## src/rtl/hilo_muldiv_unit.sv

```systemverilog
// Iterative multiply/divide unit with architectural HI/LO registers.
// Radix-2 shift-add multiply and restoring divide, one bit per clock.
module hilo_muldiv_unit #(
  parameter int unsigned WIDTH = 32,
  parameter int unsigned CNT_W = 5
) (
  input  logic             clk,
  input  logic             reset,
  input  logic             start,
  input  logic [5:0]       functcode,
  input  logic [WIDTH-1:0] rs_content,
  input  logic [WIDTH-1:0] rt_content,
  output logic             busy,
  output logic             done,
  output logic [WIDTH-1:0] HI,
  output logic [WIDTH-1:0] LO
);

  localparam int unsigned DW = 2 * WIDTH;

  localparam logic [5:0] F_MULT  = 6'h18;
  localparam logic [5:0] F_MULTU = 6'h19;
  localparam logic [5:0] F_DIV   = 6'h1a;
  localparam logic [5:0] F_DIVU  = 6'h1b;
  localparam logic [5:0] F_MTHI  = 6'h11;
  localparam logic [5:0] F_MTLO  = 6'h13;

  typedef enum logic [1:0] {S_IDLE, S_CALC, S_FIX} state_t;

  state_t state_q, state_d;

  logic [DW-1:0]    acc_q, acc_d;
  logic [WIDTH-1:0] opb_q, opb_d;
  logic [CNT_W-1:0] cnt_q, cnt_d;
  logic             is_div_q, is_div_d;
  logic             dz_q, dz_d;
  logic             neg_res_q, neg_res_d;
  logic             neg_rem_q, neg_rem_d;
  logic             done_q, done_d;
  logic [WIDTH-1:0] hi_q, hi_d;
  logic [WIDTH-1:0] lo_q, lo_d;

  // Request decode
  logic             op_mul, op_div, op_sgn, op_dz;
  logic [WIDTH-1:0] abs_a, abs_b;

  always_comb begin
    op_mul = (functcode == F_MULT) || (functcode == F_MULTU);
    op_div = (functcode == F_DIV)  || (functcode == F_DIVU);
    op_sgn = (functcode == F_MULT) || (functcode == F_DIV);
    op_dz  = op_div && (rt_content == '0);
    abs_a  = (op_sgn && rs_content[WIDTH-1]) ? (~rs_content + WIDTH'(1)) : rs_content;
    abs_b  = (op_sgn && rt_content[WIDTH-1]) ? (~rt_content + WIDTH'(1)) : rt_content;
  end

  always_ff @(posedge clk or posedge reset) begin
    if (reset) state_q <= S_IDLE;
    else       state_q <= state_d;
  end

  always_comb begin
    state_d = state_q;
    unique case (state_q)
      S_IDLE: if (start && (op_mul || op_div)) state_d = op_dz ? S_FIX : S_CALC;
      S_CALC: if (cnt_q == '0) state_d = S_FIX;
      S_FIX:  state_d = S_IDLE;
      default: state_d = S_IDLE;
    endcase
  end

  // Datapath and HI/LO update
  logic [WIDTH:0]   mul_sum, div_rem, div_diff;
  logic [DW-1:0]    prod;
  logic [WIDTH-1:0] quo, rem;

  always_comb begin
    acc_d     = acc_q;
    opb_d     = opb_q;
    cnt_d     = cnt_q;
    is_div_d  = is_div_q;
    dz_d      = dz_q;
    neg_res_d = neg_res_q;
    neg_rem_d = neg_rem_q;
    hi_d      = hi_q;
    lo_d      = lo_q;
    done_d    = 1'b0;

    mul_sum  = {1'b0, acc_q[DW-1:WIDTH]} + {1'b0, (acc_q[0] ? opb_q : WIDTH'(0))};
    div_rem  = acc_q[DW-1:WIDTH-1];
    div_diff = div_rem - {1'b0, opb_q};
    prod     = neg_res_q ? (~acc_q + DW'(1)) : acc_q;
    quo      = neg_res_q ? (~acc_q[WIDTH-1:0] + WIDTH'(1)) : acc_q[WIDTH-1:0];
    rem      = neg_rem_q ? (~acc_q[DW-1:WIDTH] + WIDTH'(1)) : acc_q[DW-1:WIDTH];

    unique case (state_q)
      S_IDLE: begin
        if (start) begin
          if (functcode == F_MTHI) hi_d = rs_content;
          if (functcode == F_MTLO) lo_d = rs_content;
          if (op_mul || op_div) begin
            acc_d     = {WIDTH'(0), abs_a};
            opb_d     = abs_b;
            cnt_d     = CNT_W'(WIDTH - 1);
            is_div_d  = op_div;
            dz_d      = op_dz;
            neg_res_d = op_sgn && (rs_content[WIDTH-1] ^ rt_content[WIDTH-1]);
            neg_rem_d = op_sgn && rs_content[WIDTH-1];
          end
        end
      end
      S_CALC: begin
        cnt_d = cnt_q - CNT_W'(1);
        if (!is_div_q)
          acc_d = {mul_sum, acc_q[WIDTH-1:1]};
        else if (!div_diff[WIDTH])
          acc_d = {div_diff[WIDTH-1:0], acc_q[WIDTH-2:0], 1'b1};
        else
          acc_d = {div_rem[WIDTH-1:0], acc_q[WIDTH-2:0], 1'b0};
      end
      S_FIX: begin
        done_d = 1'b1;
        if (!dz_q) begin
          if (is_div_q) begin
            hi_d = rem;
            lo_d = quo;
          end else begin
            hi_d = prod[DW-1:WIDTH];
            lo_d = prod[WIDTH-1:0];
          end
        end
      end
      default: ;
    endcase
  end

  always_ff @(posedge clk or posedge reset) begin
    if (reset) begin
      acc_q     <= '0;
      opb_q     <= '0;
      cnt_q     <= '0;
      is_div_q  <= 1'b0;
      dz_q      <= 1'b0;
      neg_res_q <= 1'b0;
      neg_rem_q <= 1'b0;
      done_q    <= 1'b0;
      hi_q      <= '0;
      lo_q      <= '0;
    end else begin
      acc_q     <= acc_d;
      opb_q     <= opb_d;
      cnt_q     <= cnt_d;
      is_div_q  <= is_div_d;
      dz_q      <= dz_d;
      neg_res_q <= neg_res_d;
      neg_rem_q <= neg_rem_d;
      done_q    <= done_d;
      hi_q      <= hi_d;
      lo_q      <= lo_d;
    end
  end

  assign busy = (state_q != S_IDLE);
  assign done = done_q;
  assign HI   = hi_q;
  assign LO   = lo_q;

endmodule
```

## config.mk

```make
export PLATFORM = asap7
export DESIGN_NAME = hilo_muldiv_unit
export DESIGN_NICKNAME = d
export VERILOG_FILES = /design/src/rtl/hilo_muldiv_unit.sv
export SDC_FILE = /design/constraint.sdc
export NUM_CORES = 1
export LEC_CHECK = 0
export ABC_AREA = 0
export ABC_CLOCK_PERIOD_IN_PS = 740
export BUFFER_PORTS_ARGS = -buffer_cell BUFx2_ASAP7_75t_R
export CAP_MARGIN = 20
export CORE_UTILIZATION = 50
export CORNER = TC
export DETAILED_ROUTE_END_ITERATION = 7
export PLACE_DENSITY = 0.73
export SKIP_LAST_GASP = 1
export SLEW_MARGIN = 20
export SYNTH_ARGS = -nofsm -noshare
export SYNTH_HDL_FRONTEND = slang
export SYNTH_SLANG_ARGS = --single-unit
```

## constraint.sdc

```tcl
# times in ps, capacitances in fF
create_clock -name clk -period 740 [get_ports clk]
set_input_delay 111 -clock clk [delete_from_list [all_inputs] [get_ports clk]]
set_output_delay 111 -clock clk [all_outputs]
set_load 5 [all_outputs]
```

# [Word level (Yosys, flattened, before mapping)]
# Index checks and enable logic that the tools add are counted.
[totals] inputBits=73 output_inout_bits=66 reg_bits=172 elab_cells=89
[op_classes] bitwise_logic=6 muxes=29 n_addsub=8 n_reduce_logical=20 n_eq_ne=15
[ops] operator="$mux 32" n=13
[ops] operator="$mux 64" n=5
[ops] operator="$add 32x1->32 const B" n=4
[ops] operator="$not 32->32" n=4
[ops] operator="$pmux 32 s2" n=2
[ops] operator="$pmux 64 s2" n=1
[ops] operator="$add 64x1->64 const B" n=1
[ops] operator="$not 64->64" n=1
[ops] operator="$eq 6x5->1 const B" n=6
[ops] operator="$add 32x32->33" n=1
[ops] operator="$sub 33x32->33" n=1
[ops] operator="$logic_not 32->1" n=1
[ops] operator="$ne 2x2->1 const B" n=7
[ops] operator="$mux 5" n=2
[ops] operator="$pmux 5 s2" n=1
[ops] operator="$reduce_and 4->1" n=2
[ops] operator="$mux 2" n=3
[ops] operator="$reduce_and 3->1" n=2
[ops] operator="$reduce_bool 2->1" n=3
[ops] operator="$logic_and 1x1->1" n=5
[ops] operator="$logic_not 5->1" n=1
[ops] operator="$sub 5x1->5 const B" n=1
[ops] operator="$logic_or 1x1->1" n=4
[ops] operator="$pmux 2 s2" n=1
[ops] operator="other kinds (6)" n=6

# [Longest topological paths before layout]
# Gate-level depths: netlist (run 1).
[logic_depth] depth_word=7 depth_mapped=16 mapped_depth_nobuf=12

# [Worst setup path after synthesis (run 1)]
# No wires, ideal clock.
[synth_path] path_type="reg2reg" startpoint="register acc_q[0]" endpoint="register acc_q[57]" n_path_buf=4 slack_ps=149.4 setup_time_ps=19.3 required_ps=720.7 t_arrival_ps=571.3 synth_period_minus_slack_ps=590.6 stages_incl_launch_ff=17 path_cell_list="DFFASRHQNx1 > BUFx2 > BUFx2 > BUFx2 > BUFx2 > OR2x2 > FAx1 > INVx1 > OA31x2 > AND4x1 > OA31x2 > OAI22x1 > AO21x1 > AO21x1 > AO221x1 > XOR2x2 > AO222x2"
[synth_between] elab_chain_cells=4
[synth_rtl] element="start, declared" line="32" source="logic [DW-1:0] acc_q, acc_d;"
[synth_rtl] element="start signal, assigned" line="138" source="acc_q <= '0;"
[synth_rtl] element="start signal, assigned" line="149" source="acc_q <= acc_d;"
[synth_rtl] element="$mux 32" line="88" source="mul_sum = {1'b0, acc_q[DW-1:WIDTH]} + {1'b0, (acc_q[0] ? opb_q : WIDTH'(0))};"
[synth_rtl] element="$add 32x32->33" line="88"
[synth_rtl] element="$mux 64" line="113" source="if (!is_div_q)"
[synth_rtl] element="$pmux 64 s2" line="95" source="unique case (state_q)"
# No other way between the ends.
# A chain may end at the register's enable or synchronous reset.

# [Final worst setup path (run 1)]
[layout_path] startpoint="register acc_q[35]" endpoint="register acc_q[42]"
[layout_between] elab_chain_cells=4
[layout_rtl] element="$sub 33x32->33" line="90" source="div_diff = div_rem - {1'b0, opb_q};"
[layout_rtl] element="$mux 64" line="115" source="else if (!div_diff[WIDTH])"
[layout_rtl] element="$mux 64 (*)" line="113"
[layout_rtl] element="$pmux 64 s2 (*)" line="95"
# Every way passes the cells marked *; elsewhere a longest branch is shown, timed or not.

==> results.md, run 1 <==
Logic synthesis:
- The XOR/XNOR share of the synthesized area is approximately 16%.
- Of the synthesized area, sequential elements account for 24.87%.
- By instance count, the leading cell after synthesis is AO21x1.
- The share of synthesized cell area in full adder, half adder and majority cells is under 10%.
- The synthesized netlist devotes 21.10% of its cell area to simple gates.
- Sorting the synthesized cells by area gives the leading types as DFFASRHQNx1 25%, XNOR2x2 11%, AO21x1 7.0%.
- The synthesized netlist occupies a cell area of around 260 um^2.
- The synthesized-area fraction occupied by ao, oa, aoi and oai cells is a little under 30%.
- In this run the mean area of a mapped cell was around 0.13 um^2.
- Summed over all instances, the cell type with the most area after synthesis is DFFASRHQNx1.
- After synthesis, the largest family of logic cells by area is compound AO/OA/AOI/OAI gates.
- The commonest cells after synthesis are 211 x AO21x1, 179 x XNOR2x2, 172 x DFFASRHQNx1, 164 x BUFx2, 149 x INVx1.
- The commonest register cell after synthesis is DFFASRHQNx1.
- In the synthesized netlist the async set-or-reset flop fraction comes to 100.0%.
- The count of cell types in the netlist is 42.
- The top cell type by area accounts for roughly a quarter of the synthesized area.
- The post-synthesis instance total is about 2.1k.
- Counting flops and latches in the post-synthesis netlist gives around 170.
- For this run, the number of Yosys warnings is 1.

Outcome:
- The run finished with clean final reports.

Finish:
- The area growth from synthesis to layout is 7.803%.
- The number of fillers in the final layout is about 2.8k.
- The net count reported at finish is about 2.3k.
- The post-route cell area is approximately 280 um^2.
- The number of cells in the finished layout apart from fillers is 2442.
- Once layout is complete, the utilization of the core stands at 54.55%.
- The number of antenna diodes in the final layout is 0.
- In the final layout, the share of cells above drive strength 1 is between 40% and 50%.

Route:
- For this block, the via count after detailed routing is around 21k.
- The initial DRC count is between 500 and 600.
- The routed design uses between 800 and 900 um of M4 wire.
- For this run, design rule violations remaining after detail routing come to 0.
- The wire length on M2 is around 2400 um.
- The first-pass detailed-route iteration total is 5.
- In the detailed route, the total length drawn on M3 is 3584 um.
- The number of nets with antenna violations after detailed routing is 0.
- The total detailed-routing wirelength is 7000 um.
- The post-detailed-route wirelength per cell is ~2.9 um.
- Dividing the detail-routed via count by the number of cells gives ~8.7.
- After detailed routing, no signal wire sits above M6.

Clock network:
- The master cell of the clock root buffer is BUFx8.
- In this run, post-CTS hold repair placed 0 buffers.
- The clock passes through at most 2 buffers.
- Clock-pin slew was measured on the worst setup and hold paths at roughly 14 ps.
- The number of H-tree levels is 4.
- Clock tree synthesis found a total of 172 sinks.
- The number of post-CTS setup repair buffers is 0.
- Clock latency on the worst-skew pair, taken at its later pin, is roughly 95 ps.
- The number of gates resized after CTS was 0.
- The number of buffers inserted during clock tree synthesis is 17.
- The clock tree from TritonCTS is built.

Global route:
- The first global-routing pass estimated 10350 um of wire.
- The overflow left after global routing is 0.
- The via count of the first global-routing pass was roughly 18k.
- The maximum number of pins on one net before global-route repair is around 110.
- The total routing resource utilization after global routing is a little over an eighth.

Critical path:
- The worst setup path is launched from a flip-flop.
- By startpoint and endpoint, the worst setup path is classified as reg -> reg.
- The arrival time reported for the critical path endpoint is ~650 ps.
- The critical path data required time is 809 ps.
- The worst setup path is captured at a flip-flop.
- The biggest fanout along the worst timing path is 36.

Pwr:
- The total design power is about 2.6 mW.
- The power density over cell area is 9041 nW/um^2.
- Combinational logic is responsible for between 60% and 70% of the overall power.
- The leakage power of the design is approximately 220 nW.
- The internal power summed over all cells is 1.447 mW.
- The worst-case IR drop observed on VDD is between 2 and 3 mV.
- The clock network accounts for between 10% and 20% of the total power.
- The proportion of total power due to net switching is between 40 and 50%.
- The sequential cell fraction of total power is between 20% and 30%.
- The switching power is about 1.1 mW.

Timing:
- The max-slew violation count is 0.
- The remaining max-slew budget at the tightest pin is between 20% and 30%.
- The worst path setup slack after routing is about 160 ps.
- The final hold violation count is 0.
- The tightest hold path in the finished design has a slack of 28.92 ps.
- Setup violations remaining at the end of the flow were counted as 0.
- The final period demand of the worst path is between 500 and 600 ps.
- Timing would allow up to 1.734 GHz.
- Of the available clock period, the critical path in the final layout requires between 70 and 80%.
- Setup repair after global routing left no endpoint under its margin.
- The transition time at the pin with the least slew margin is between 200 and 250 ps.
- Across the routed clock network, the largest skew measured is 21.09 ps.
- Adding up every negative setup slack in the final design gives 0 ps.

Placed design:
- Summing all placed instances gives a cell area of between 200 and 300 um^2.
- Once placement completed, the tool counted placed cells totaling roughly 2.4k.
- The worst setup slack before clock tree synthesis is between 90 and 100 ps.
- Detailed placement ended at an HPWL of 5268 um.
- The routability congestion estimate is approximately 0.62.
- The number of port buffers is 138.

Floorplan:
- After floorplanning, the core was divided into 84 placement rows.
- The effective utilization at floorplan is between 50% and 60%.
- The die is roughly 25 um wide.
- The die covers between 600 and 700 um^2.
- Pin placement for this block handled around 140 I/O pins.
- The die span in y is approximately 25 um.
- The core area is 518.1 um^2.

Flow run:
- The count of max-cap constraint violations is 0.

Hold path:
- The worst hold path class is in -> async.
layout by cell type, fill, tap and decap left out, drive strengths merged, types with 49 or more instances in the layout:
cell type	instances
AO21	211
XNOR2	179
BUF	176
DFFASRHQN	172
TIEHI	172
INV	160
AND2	141
OA21	140
NAND2	132
OA211	114
AND3	88
XOR2	79
NOR2	70
AOI21	70
OR2	49
critical path: stages, from the launching register on:
cell,delay [ps]
DFFASRHQNx1,122
INVx1,49
OA211x2,53
AO21x1,30
OA21x2,30
OA211x2,41
OAI21x1,21
AO211x2,89
AND2x2,38
XNOR2x2,35
AO222x2,40
metal layers:
metal,GRT usage (%),up-vias
M1,-,7488
M2,30.49,11861
M3,28.48,1687
M4,2.779,147
M5,3.257,2
M6,0,0
M7,0,-
state kept, by name (all words and copies together) (netlist names):
signal / count
done: 1
dz_q: 1
neg_rem_q: 1
is_div_q: 1
acc_q: 64
opb_q: 32
neg_res_q: 1
LO: 32
state_q: 2
cnt_q: 5
HI: 32
logic make-up (layout without fill, tap and decap cells):
kind of cell	count (synthesis)	count (layout)
AOI/OAI and AO/OA	690	690
xor gates and xnor gates	258	258
adders and majority gates	32	32
buffers and inverters	317	339
DFF	172	172
other	1	172
and+or+nand+nor	611	611
worst paths after layout:
path	startpoint	end	slack (ps)	cells after the start
worst min-delay path	reset	HI[23]	29	2
worst min register to register	HI[23]	HI[23]	57	1
worst max-delay path	acc_q[35]	acc_q[42]	163	10
worst max register to register	acc_q[35]	acc_q[42]	163	10
max in group asynchronous	reset	acc_q[58]	521	3
min in group clk	rt_content[26]	opb_q[26]	53	3
area by class of cell:
cell class | count | area (um^2) | share of cell area, %
Multi-Input combinational cell | 1591 | 178.2 | 63.04
Inverter | 152 | 6.751 | 2.389
Clock inverter | 11 | 1.881 | 0.6655
Tap cell | 168 | 4.899 | 1.733
Timing Repair Buffer | 156 | 12.33 | 4.365
Tie cell | 172 | 7.523 | 2.662
Clock buffer | 20 | 5.861 | 2.074
Sequential cell | 172 | 65.20 | 23.07
power groups by stage:
stage	Clock [mW]	Combinational, mW	Sequential [mW]
floorplan	0	1.56	0.476
global placement	0	1.60	0.610
detailed placement	0	1.61	0.613
CTS	0.313	1.62	0.607
global route	0.321	1.69	0.619
finish	0.311	1.63	0.611
No activity file was read; power rests on OpenSTA's default activity.
==> inputs of run 2 (changes only) <==
--- a/config.mk
+++ b/config.mk
@@ -6,13 +6,13 @@
 export NUM_CORES = 1
 export LEC_CHECK = 0
 export ABC_AREA = 0
-export ABC_CLOCK_PERIOD_IN_PS = 740
+export ABC_CLOCK_PERIOD_IN_PS = 490
 export BUFFER_PORTS_ARGS = -buffer_cell BUFx2_ASAP7_75t_R
 export CAP_MARGIN = 20
 export CORE_UTILIZATION = 50
 export CORNER = TC
 export DETAILED_ROUTE_END_ITERATION = 7
-export PLACE_DENSITY = 0.73
+export PLACE_DENSITY = 0.76
 export SKIP_LAST_GASP = 1
 export SLEW_MARGIN = 20
 export SYNTH_ARGS = -nofsm -noshare
==> constraint.sdc (replaced) <==
# times in ps, capacitances in fF
create_clock -name clk -period 490 [get_ports clk]
set_input_delay 73.5 -clock clk [delete_from_list [all_inputs] [get_ports clk]]
set_output_delay 73.5 -clock clk [all_outputs]
set_load 5 [all_outputs]
==> run 2 against run 1 <==
Routed wire length increased by 2.3%. Highest routed layer is now M7. Cell count increased by 5.1%. Largest power group unchanged. Sequential power increased by 29%. Sequential cell count unchanged.
==> results.md, run 2 (synthesized netlist as in run 1, its figures left out) <==
Critical path:
- The arrival time reported for the critical path endpoint was 554 ps (-93 ps).
- The worst setup path is captured at a flip-flop.
- The biggest fanout along the worst timing path is 21 (-42%).
- The category of the critical setup timing path is reg -> reg.
- The critical path data required time is 562 ps (-247 ps).
- The delay of the slowest critical-path stage is 73 ps (-49 ps).
- The buffers plus inverters on the worst setup path is 2 (+1).
- STA classifies the critical path startpoint as a flip-flop.
- Traced cell by cell, the critical path runs through INVx2, AND2x2, FAx1, MAJx2, OA211x2, OA21x2, OA211x2, OAI21x1, AO211x2, BUFx6f, AND2x2, XNOR2x2, AO222x2.
- Grouping stages by cell kind, the critical path spends the most delay in compound AO/OA/AOI/OAI gates.
- The slowest stage of the critical path is the DFFASRHQNx1 cell.

Timing:
- The portion of the clock cycle consumed by the worst path in the final layout is 98.26% (+20 points).
- The setup violation total in the final timing report is 0 (unchanged).
- The remaining max-slew budget at the tightest pin is 26.46% (+2.2 points).
- The max-slew violation count is 0 (unchanged).
- The worst path setup slack after routing is 8.537 ps (-154.7 ps).
- The final period demand of the worst path is 481.5 ps (-95.34 ps).
- Setup repair after global routing left no endpoint under its margin.
- The final setup skew is 16.43 ps (-4.666 ps).
- The fmax is 2.077 GHz (+20%).
- The final hold violation count is 0 (unchanged).
- The transition time at the pin with the least slew margin is 235.3 ps (-6.922 ps).

Clock network:
- The CTS clock-pin slew for the worst setup and hold paths came to 14 ps (about the same).
- The number of buffers between clock root and the deepest sink is 2 (unchanged).
- The clock insertion delay at the later pin of the skew report came to 92 ps (-3 ps).
- TritonCTS built the clock tree.
- The tree is rooted in a BUFx8.
- The number of clock sinks seen by CTS was 172 (unchanged).
- The number of H-tree levels is 4 (unchanged).
- The number of buffers inserted during clock tree synthesis is 17 (unchanged).

Finish:
- The register bank with the most flops is acc_q.
- The area growth from synthesis to layout is 12.05%.
- The net count reported at finish is 2461 (+5.3%).
- The library cell used most frequently in the layout, excluding fill and tap cells, is AO21x1.
- The number of flip-flops under the largest register name was 64 (unchanged).
- In the layout the commonest cells are 210 x AO21x1, 179 x XNOR2x2, 172 x DFFASRHQNx1, 172 x TIEHIx1, 146 x INVx1.
- The number of inserted diodes is 0 (unchanged).
- The ratio of cells with drive above 1 in the final layout is 45.23% (+3.1 points).

Floorplan:
- The die span in y is 24.90 um (unchanged).
- The number of I/O pins is 139 (unchanged).
- The core area is 518.1 um^2 (unchanged).
- The area of the die is 619.9 um^2 (unchanged).
- The effective utilization at floorplan came to 50.60% (unchanged).
- The site row count is 84 (unchanged).
- The die boundary width was 24.90 um (unchanged).

Global route:
- The via count of the first global-routing pass is 18.97k (+5.2%).
- The maximum number of pins on one net before global-route repair is 69 (-39%).
- The total routing resource utilization after global routing is 13.78% (+0.38 points).
- The wire length of the first global-routing pass is 10620 um (+2.7%).
- The overflow left after global routing was 0 (unchanged).

Placed design:
- The post-detailed-placement half-perimeter wirelength is 5571 um (+5.7%).
- The routability congestion estimate is 0.6505 (+4.9%).
- The worst setup slack before clock tree synthesis came to -48.34 ps (-143.3 ps).
- The number of port buffers is 138 (unchanged).

Pwr:
- The leakage power of the design came to 237.9 nW (+6.9%).
- The total design power came to 4.043 mW (+58%).
- The power density over cell area is 13760 nW/um^2 (+52%).
- The maximum vdd ir drop is 3.751 mV (+37%).

Flow run:
- The count of max-cap constraint violations is 0 (unchanged).

Route:
- The average via count per standard cell is 8.401 (-3.2%).
- The post-detailed-route DRC marker count is 0 (unchanged).
- The via total after detailed routing came to 21.57k (+1.8%).
- The number of nets with antenna violations after detailed routing is 0 (unchanged).
- The first-pass detailed-route iteration total is 4 (-1).
- The initial DRC count came to 660 (+12%).
- The total detailed-routing wirelength is 7163 um (+2.3%).
- The post-detailed-route wirelength per cell came to 2.790 um (-2.7%).

Outcome:
- The flow ran to the end, and the final reports show no timing, DRC or antenna violations.

Hold path:
- The worst hold path class is in -> async.
## run 2: final timing paths
kind	from	to	slack [ps]	depth (start not counted)
min in group clk	rt_content[26]	opb_q[26]	17	3
worst max-delay path	opb_q[0]	acc_q[40]	9	13
worst max register to register	opb_q[0]	acc_q[40]	9	13
max in group asynchronous	reset	acc_q[55]	339	4
worst min-delay path	reset	HI[29]	11	3
worst min register to register	HI[0]	HI[0]	57	1
## run 2: timing repair
item	in CTS	in global routing
setup buffers	0	2
hold buffers	0	1
gates resized for setup	0	3
endpoints found under the setup margin	0	14
endpoints found under the hold margin	0	6
## run 2: tightest hold or removal path: cells and delay by family
family / cells / cell delay [ps]
buffers and inverters: 3 / 65
## run 2: power by group
| group | switching, mW | total (mW) | internal, mW |
|---|---|---|---|
| Sequential | 0.191 | 0.789 | 0.598 |
| Clock | 0.200 | 0.483 | 0.283 |
| Combinational | 1.33 | 2.77 | 1.44 |
| Total | 1.72 | 4.04 | 2.32 |
## run 2: final cells by class
cell class / count / area (um^2)
fillers: 2699 / 224.3
tie cells: 172 / 7.523
clock inverters: 9 / 1.720
repair buffers: 280 / 23.17
clock buffers: 23 / 6.269
multi-input cells: 1591 / 178.2
well taps: 168 / 4.899
inverters: 152 / 6.794
flip-flops and latches: 172 / 65.20
## run 2: layer usage
layer | routed length, um | global-route usage, %
M6 | 3 | 0
M3 | 3645 | 29.25
M4 | 955 | 3.442
M5 | 227 | 3.564
M7 | 6 | 0.1539
M2 | 2326 | 30.56
## run 2: stage by stage
stage / instance area [um^2] / std cells / utilization (%) / setup TNS [ps] / hold WS [ps]
6_report: 293.7 / 2567 / 56.70 / 0 / 10.73
4_1_cts: 293.4 / 2564 / 56.63 / 0 / 8.998
3_5_place_dp: 285.4 / 2532 / 55.09 / -382.4 / 58.20
5_1_grt: 293.7 / 2567 / 56.70 / 0 / 7.450
3_3_place_gp: 285.4 / 2532 / 55.09 / -333.6 / 57.86
2_1_floorplan: 270.3 / 2252 / - / -117.2 / 56.03
==> inputs of run 3 (changes only) <==
--- a/config.mk
+++ b/config.mk
@@ -12,9 +12,10 @@
 export CORE_UTILIZATION = 50
 export CORNER = TC
 export DETAILED_ROUTE_END_ITERATION = 7
-export PLACE_DENSITY = 0.76
+export PLACE_DENSITY = 0.73
 export SKIP_LAST_GASP = 1
 export SLEW_MARGIN = 20
 export SYNTH_ARGS = -nofsm -noshare
 export SYNTH_HDL_FRONTEND = slang
 export SYNTH_SLANG_ARGS = --single-unit
+export TNS_END_PERCENT = 30
==> run 3 against run 2 <==
Global-route usage is 0.27 points higher. Core utilization is 0.17 points higher. Critical endpoint is now acc_q[38]. Cell count is 0.27% higher. Die area stayed put. Via count is 1.4% higher. First-iteration DRC count is 18% lower. Register-to-register slack worse by 7 ps.
==> results.md, run 3 (synthesized netlist as in run 1, its figures left out) <==
Flow run:
- The count of max-cap constraint violations was 0 (unchanged).

Route:
- The total detailed-routing wirelength is 7327 um (+2.3%).
- The post-detailed-route wirelength per cell is 2.847 um (+2.0%).
- The average via count per standard cell is 8.492 (+1.1%).
- The M3 layer wire length in the routed design was 3777 um (+3.6%).
- The number of nets with antenna violations after detailed routing came to 0 (unchanged).
- The post-detailed-route DRC marker count was 0 (unchanged).
- The first-pass detailed-route iteration total was 4 (unchanged).
- The detailed router used layers up to and including M5.
- The via total after detailed routing is 21.86k (+1.4%).
- The initial DRC count is 538 (-18%).
- The M4 routed wirelength came to 890 um (-6.8%).
- The wire length on M2 came to 2422 um (+4.1%).

Timing:
- The setup violation total in the final timing report is 0 (unchanged).
- The final hold violation count is 0 (unchanged).
- The transition time at the pin with the least slew margin was 193.4 ps (-41.96 ps).
- The fmax is 2.046 GHz (-1.5%).
- The sum of negative setup slack is 0 ps (unchanged).
- The final setup skew came to 12.16 ps (-4.268 ps).
- The remaining max-slew budget at the tightest pin is 39.58% (+13 points).
- Setup repair after global routing could not meet its margin everywhere.
- The max-slew violation count is 0 (unchanged).
- The final period demand of the worst path came to 488.8 ps (+7.307 ps).
- The portion of the clock cycle consumed by the worst path in the final layout was 99.75% (+1.5 points).

Pwr:
- The sequential cell fraction of total power was 19.3% (-0.2 points).
- The power density over cell area was 13720 nW/um^2 (-0.35%).
- The maximum vdd ir drop is 4.644 mV (+24%).
- The combinational fraction of design power was 69.1% (+0.6 points).
- The switching power is 1.737 mW (+0.93%).
- The proportion of total power due to net switching came to 42.98% (+0.42 points).
- The leakage power of the design came to 238.5 nW (+0.23%).
- The internal power summed over all cells is 2.304 mW (-0.77%).
- The relative contribution of the clock network to total power is 11.7% (-0.2 points).
- The total design power is 4.041 mW (about the same).

Clock network:
- The CTS clock-pin slew for the worst setup and hold paths is 15 ps (about the same).
- The count of hold buffers inserted by post-cts repair is 0 (unchanged).
- The master cell of the clock root buffer is BUFx8.
- The number of H-tree levels is 4 (unchanged).
- The number of buffers inserted during clock tree synthesis is 17 (unchanged).
- TritonCTS built the clock tree.
- The clock insertion delay at the later pin of the skew report is 90 ps (-2 ps).
- The number of clock sinks seen by CTS is 172 (unchanged).
- The number of buffers between clock root and the deepest sink is 2 (unchanged).

Finish:
- The number of flip-flops under the largest register name is 64 (unchanged).
- The net count reported at finish is 2468 (+0.28%).
- The library cell used most frequently in the layout, excluding fill and tap cells, is AO21x1.
- acc_q holds more flip-flops than any other register.
- The core occupancy in the finished layout is 56.87% (+0.17 points).
- The post-route cell area is 294.6 um^2 (+0.30%).
- The number of fillers in the final layout came to 2779 (+3.0%).
- The number of inserted diodes is 0 (unchanged).
- The ratio of cells with drive above 1 in the final layout is 45.30% (+0.076 points).
- The area growth from synthesis to layout is 12.39%.
- The top cell types in the final layout, fill and taps aside, are 211 x AO21x1, 179 x XNOR2x2, 172 x DFFASRHQNx1, 172 x TIEHIx1, 147 x INVx1.

Critical path:
- The arrival time reported for the critical path endpoint is 563 ps (+10 ps).
- The number of cells on the worst reg-to-reg path is 13 (unchanged).
- The startpoint identified for the worst register-to-register timing path is opb_q[0].
- The cell family contributing the most delay on the critical path is compound AO/OA/AOI/OAI gates.
- The worst-path cell with the longest stage delay is DFFASRHQNx1.
- The buffers plus inverters on the worst setup path came to 2 (unchanged).
- The biggest fanout along the worst timing path was 24 (+14%).
- The destination of the worst register-to-register timing path is acc_q[38].
- The delay of the slowest critical-path stage was 73 ps (about the same).
- STA classifies the critical path endpoint as a flip-flop.
- Traced cell by cell, the critical path runs through INVx2, AND2x2, FAx1, MAJx2, OA211x2, OA21x2, OA211x2, OAI21x1, AO211x2, BUFx6f, AND2x2, XNOR2x2, AO222x2.
- The worst setup path is launched from a flip-flop.
- The critical path data required time came to 564 ps (+2 ps).
- The category of the critical setup timing path is reg -> reg.
- The setup slack of the most critical reg-to-reg path is 1 ps (-7 ps).

Global route:
- The overflow left after global routing is 0 (unchanged).
- The wire length of the first global-routing pass is 10780 um (+1.5%).
- The total routing resource utilization after global routing is 14.05% (+0.27 points).
- The via count of the first global-routing pass is 18.99k (+0.090%).
- The maximum number of pins on one net before global-route repair was 85 (+23%).

Placed design:
- The area after detailed placement is 286.2 um^2 (+0.28%).
- The post-detailed-placement half-perimeter wirelength is 5710 um (+2.5%).
- The routability congestion estimate is 0.6255 (-3.8%).
- The number of port buffers was 138 (unchanged).

Floorplan:
- The number of I/O pins is 139 (unchanged).
- The site row count is 84 (unchanged).
- The core area was 518.1 um^2 (unchanged).
- The die boundary width is 24.90 um (unchanged).
- The area of the die is 619.9 um^2 (unchanged).
- The die span in y is 24.90 um (unchanged).
- The effective utilization at floorplan is 50.60% (unchanged).

Hold path:
- The worst hold path class is in -> async.

Outcome:
- The run finished with clean final reports.
==> run 3: cell count changes in the layout (fill, tap and decap cells not counted), moves of 2 or more <==
cell,delta
INVx6,-3
BUFx2,-2
BUFx3,+9
BUFx10,-2
INVx3,+2
BUFx6f,-2
==> run 3: worst max path at each step <==
| stage | from | to | slack, ps | depth (start not counted) |
|---|---|---|---|---|
| floorplan | rt_content[4] | dz_q | -22 | 10 |
| global placement | rt_content[4] | dz_q | -26 | 11 |
| detailed placement | rt_content[4] | dz_q | -29 | 11 |
| CTS | opb_q[0] | acc_q[38] | 3 | 13 |
| global route | opb_q[0] | acc_q[38] | -4 | 13 |
| finish | opb_q[0] | acc_q[38] | 1 | 13 |
==> run 3: area by class of cell <==
type / count / area (um^2) / area share, %
timing repair buffer: 287 / 23.79 / 8.076
clock buffer: 19 / 5.584 / 1.895
tie: 172 / 7.523 / 2.553
multi-input combinational: 1591 / 178.2 / 60.47
inverter: 152 / 6.780 / 2.301
clock inverter: 13 / 2.697 / 0.9155
tap: 168 / 4.899 / 1.663
sequential: 172 / 65.20 / 22.13
==> run 3: routing by layer <==
| layer | track usage, % | vias to the layer above |
|---|---|---|
| M1 | - | 7751 |
| M2 | 31.17 | 12234 |
| M3 | 30.12 | 1702 |
| M4 | 3.229 | 172 |
| M5 | 3.603 | 0 |
| M6 | 0 | 0 |
| M7 | 0 | - |
==> run 3: what timing repair did <==
item | CTS | global route
gates resized for setup | 0 | 1
setup endpoints to repair | 0 | 9
setup buffers | 0 | 1
==> run 3: stage by stage <==
stage                     hold WS, ps  instances  worst slack [ps]
after global routing            3.469       2574            -4.056
after detailed placement        58.12       2541            -28.63
after floorplan                 56.03       2252            -22.13
after CTS                       9.315       2573             3.091
final                           9.524       2574             1.230
after global placement          57.87       2541            -26.40
==> run 3: worst register-to-register path, delay by kind of cell (launching register included) <==
kind / cells / stage delay (ps)
simple gates: 2 / 59
xor+xnor: 1 / 35
flops: 1 / 73
fa+ha+maj: 2 / 64
compound gates: 6 / 203
buf+inv: 2 / 47
==> run 3: power groups by stage <==
stage | logic, mW | registers, mW | clock network (mW)
3_5_place_dp | 2.75 | 0.786 | 0
6_report | 2.79 | 0.778 | 0.472
5_1_grt | 2.88 | 0.787 | 0.489
4_1_cts | 2.76 | 0.778 | 0.473
2_1_floorplan | 2.38 | 0.717 | 0
3_3_place_gp | 2.73 | 0.783 | 0
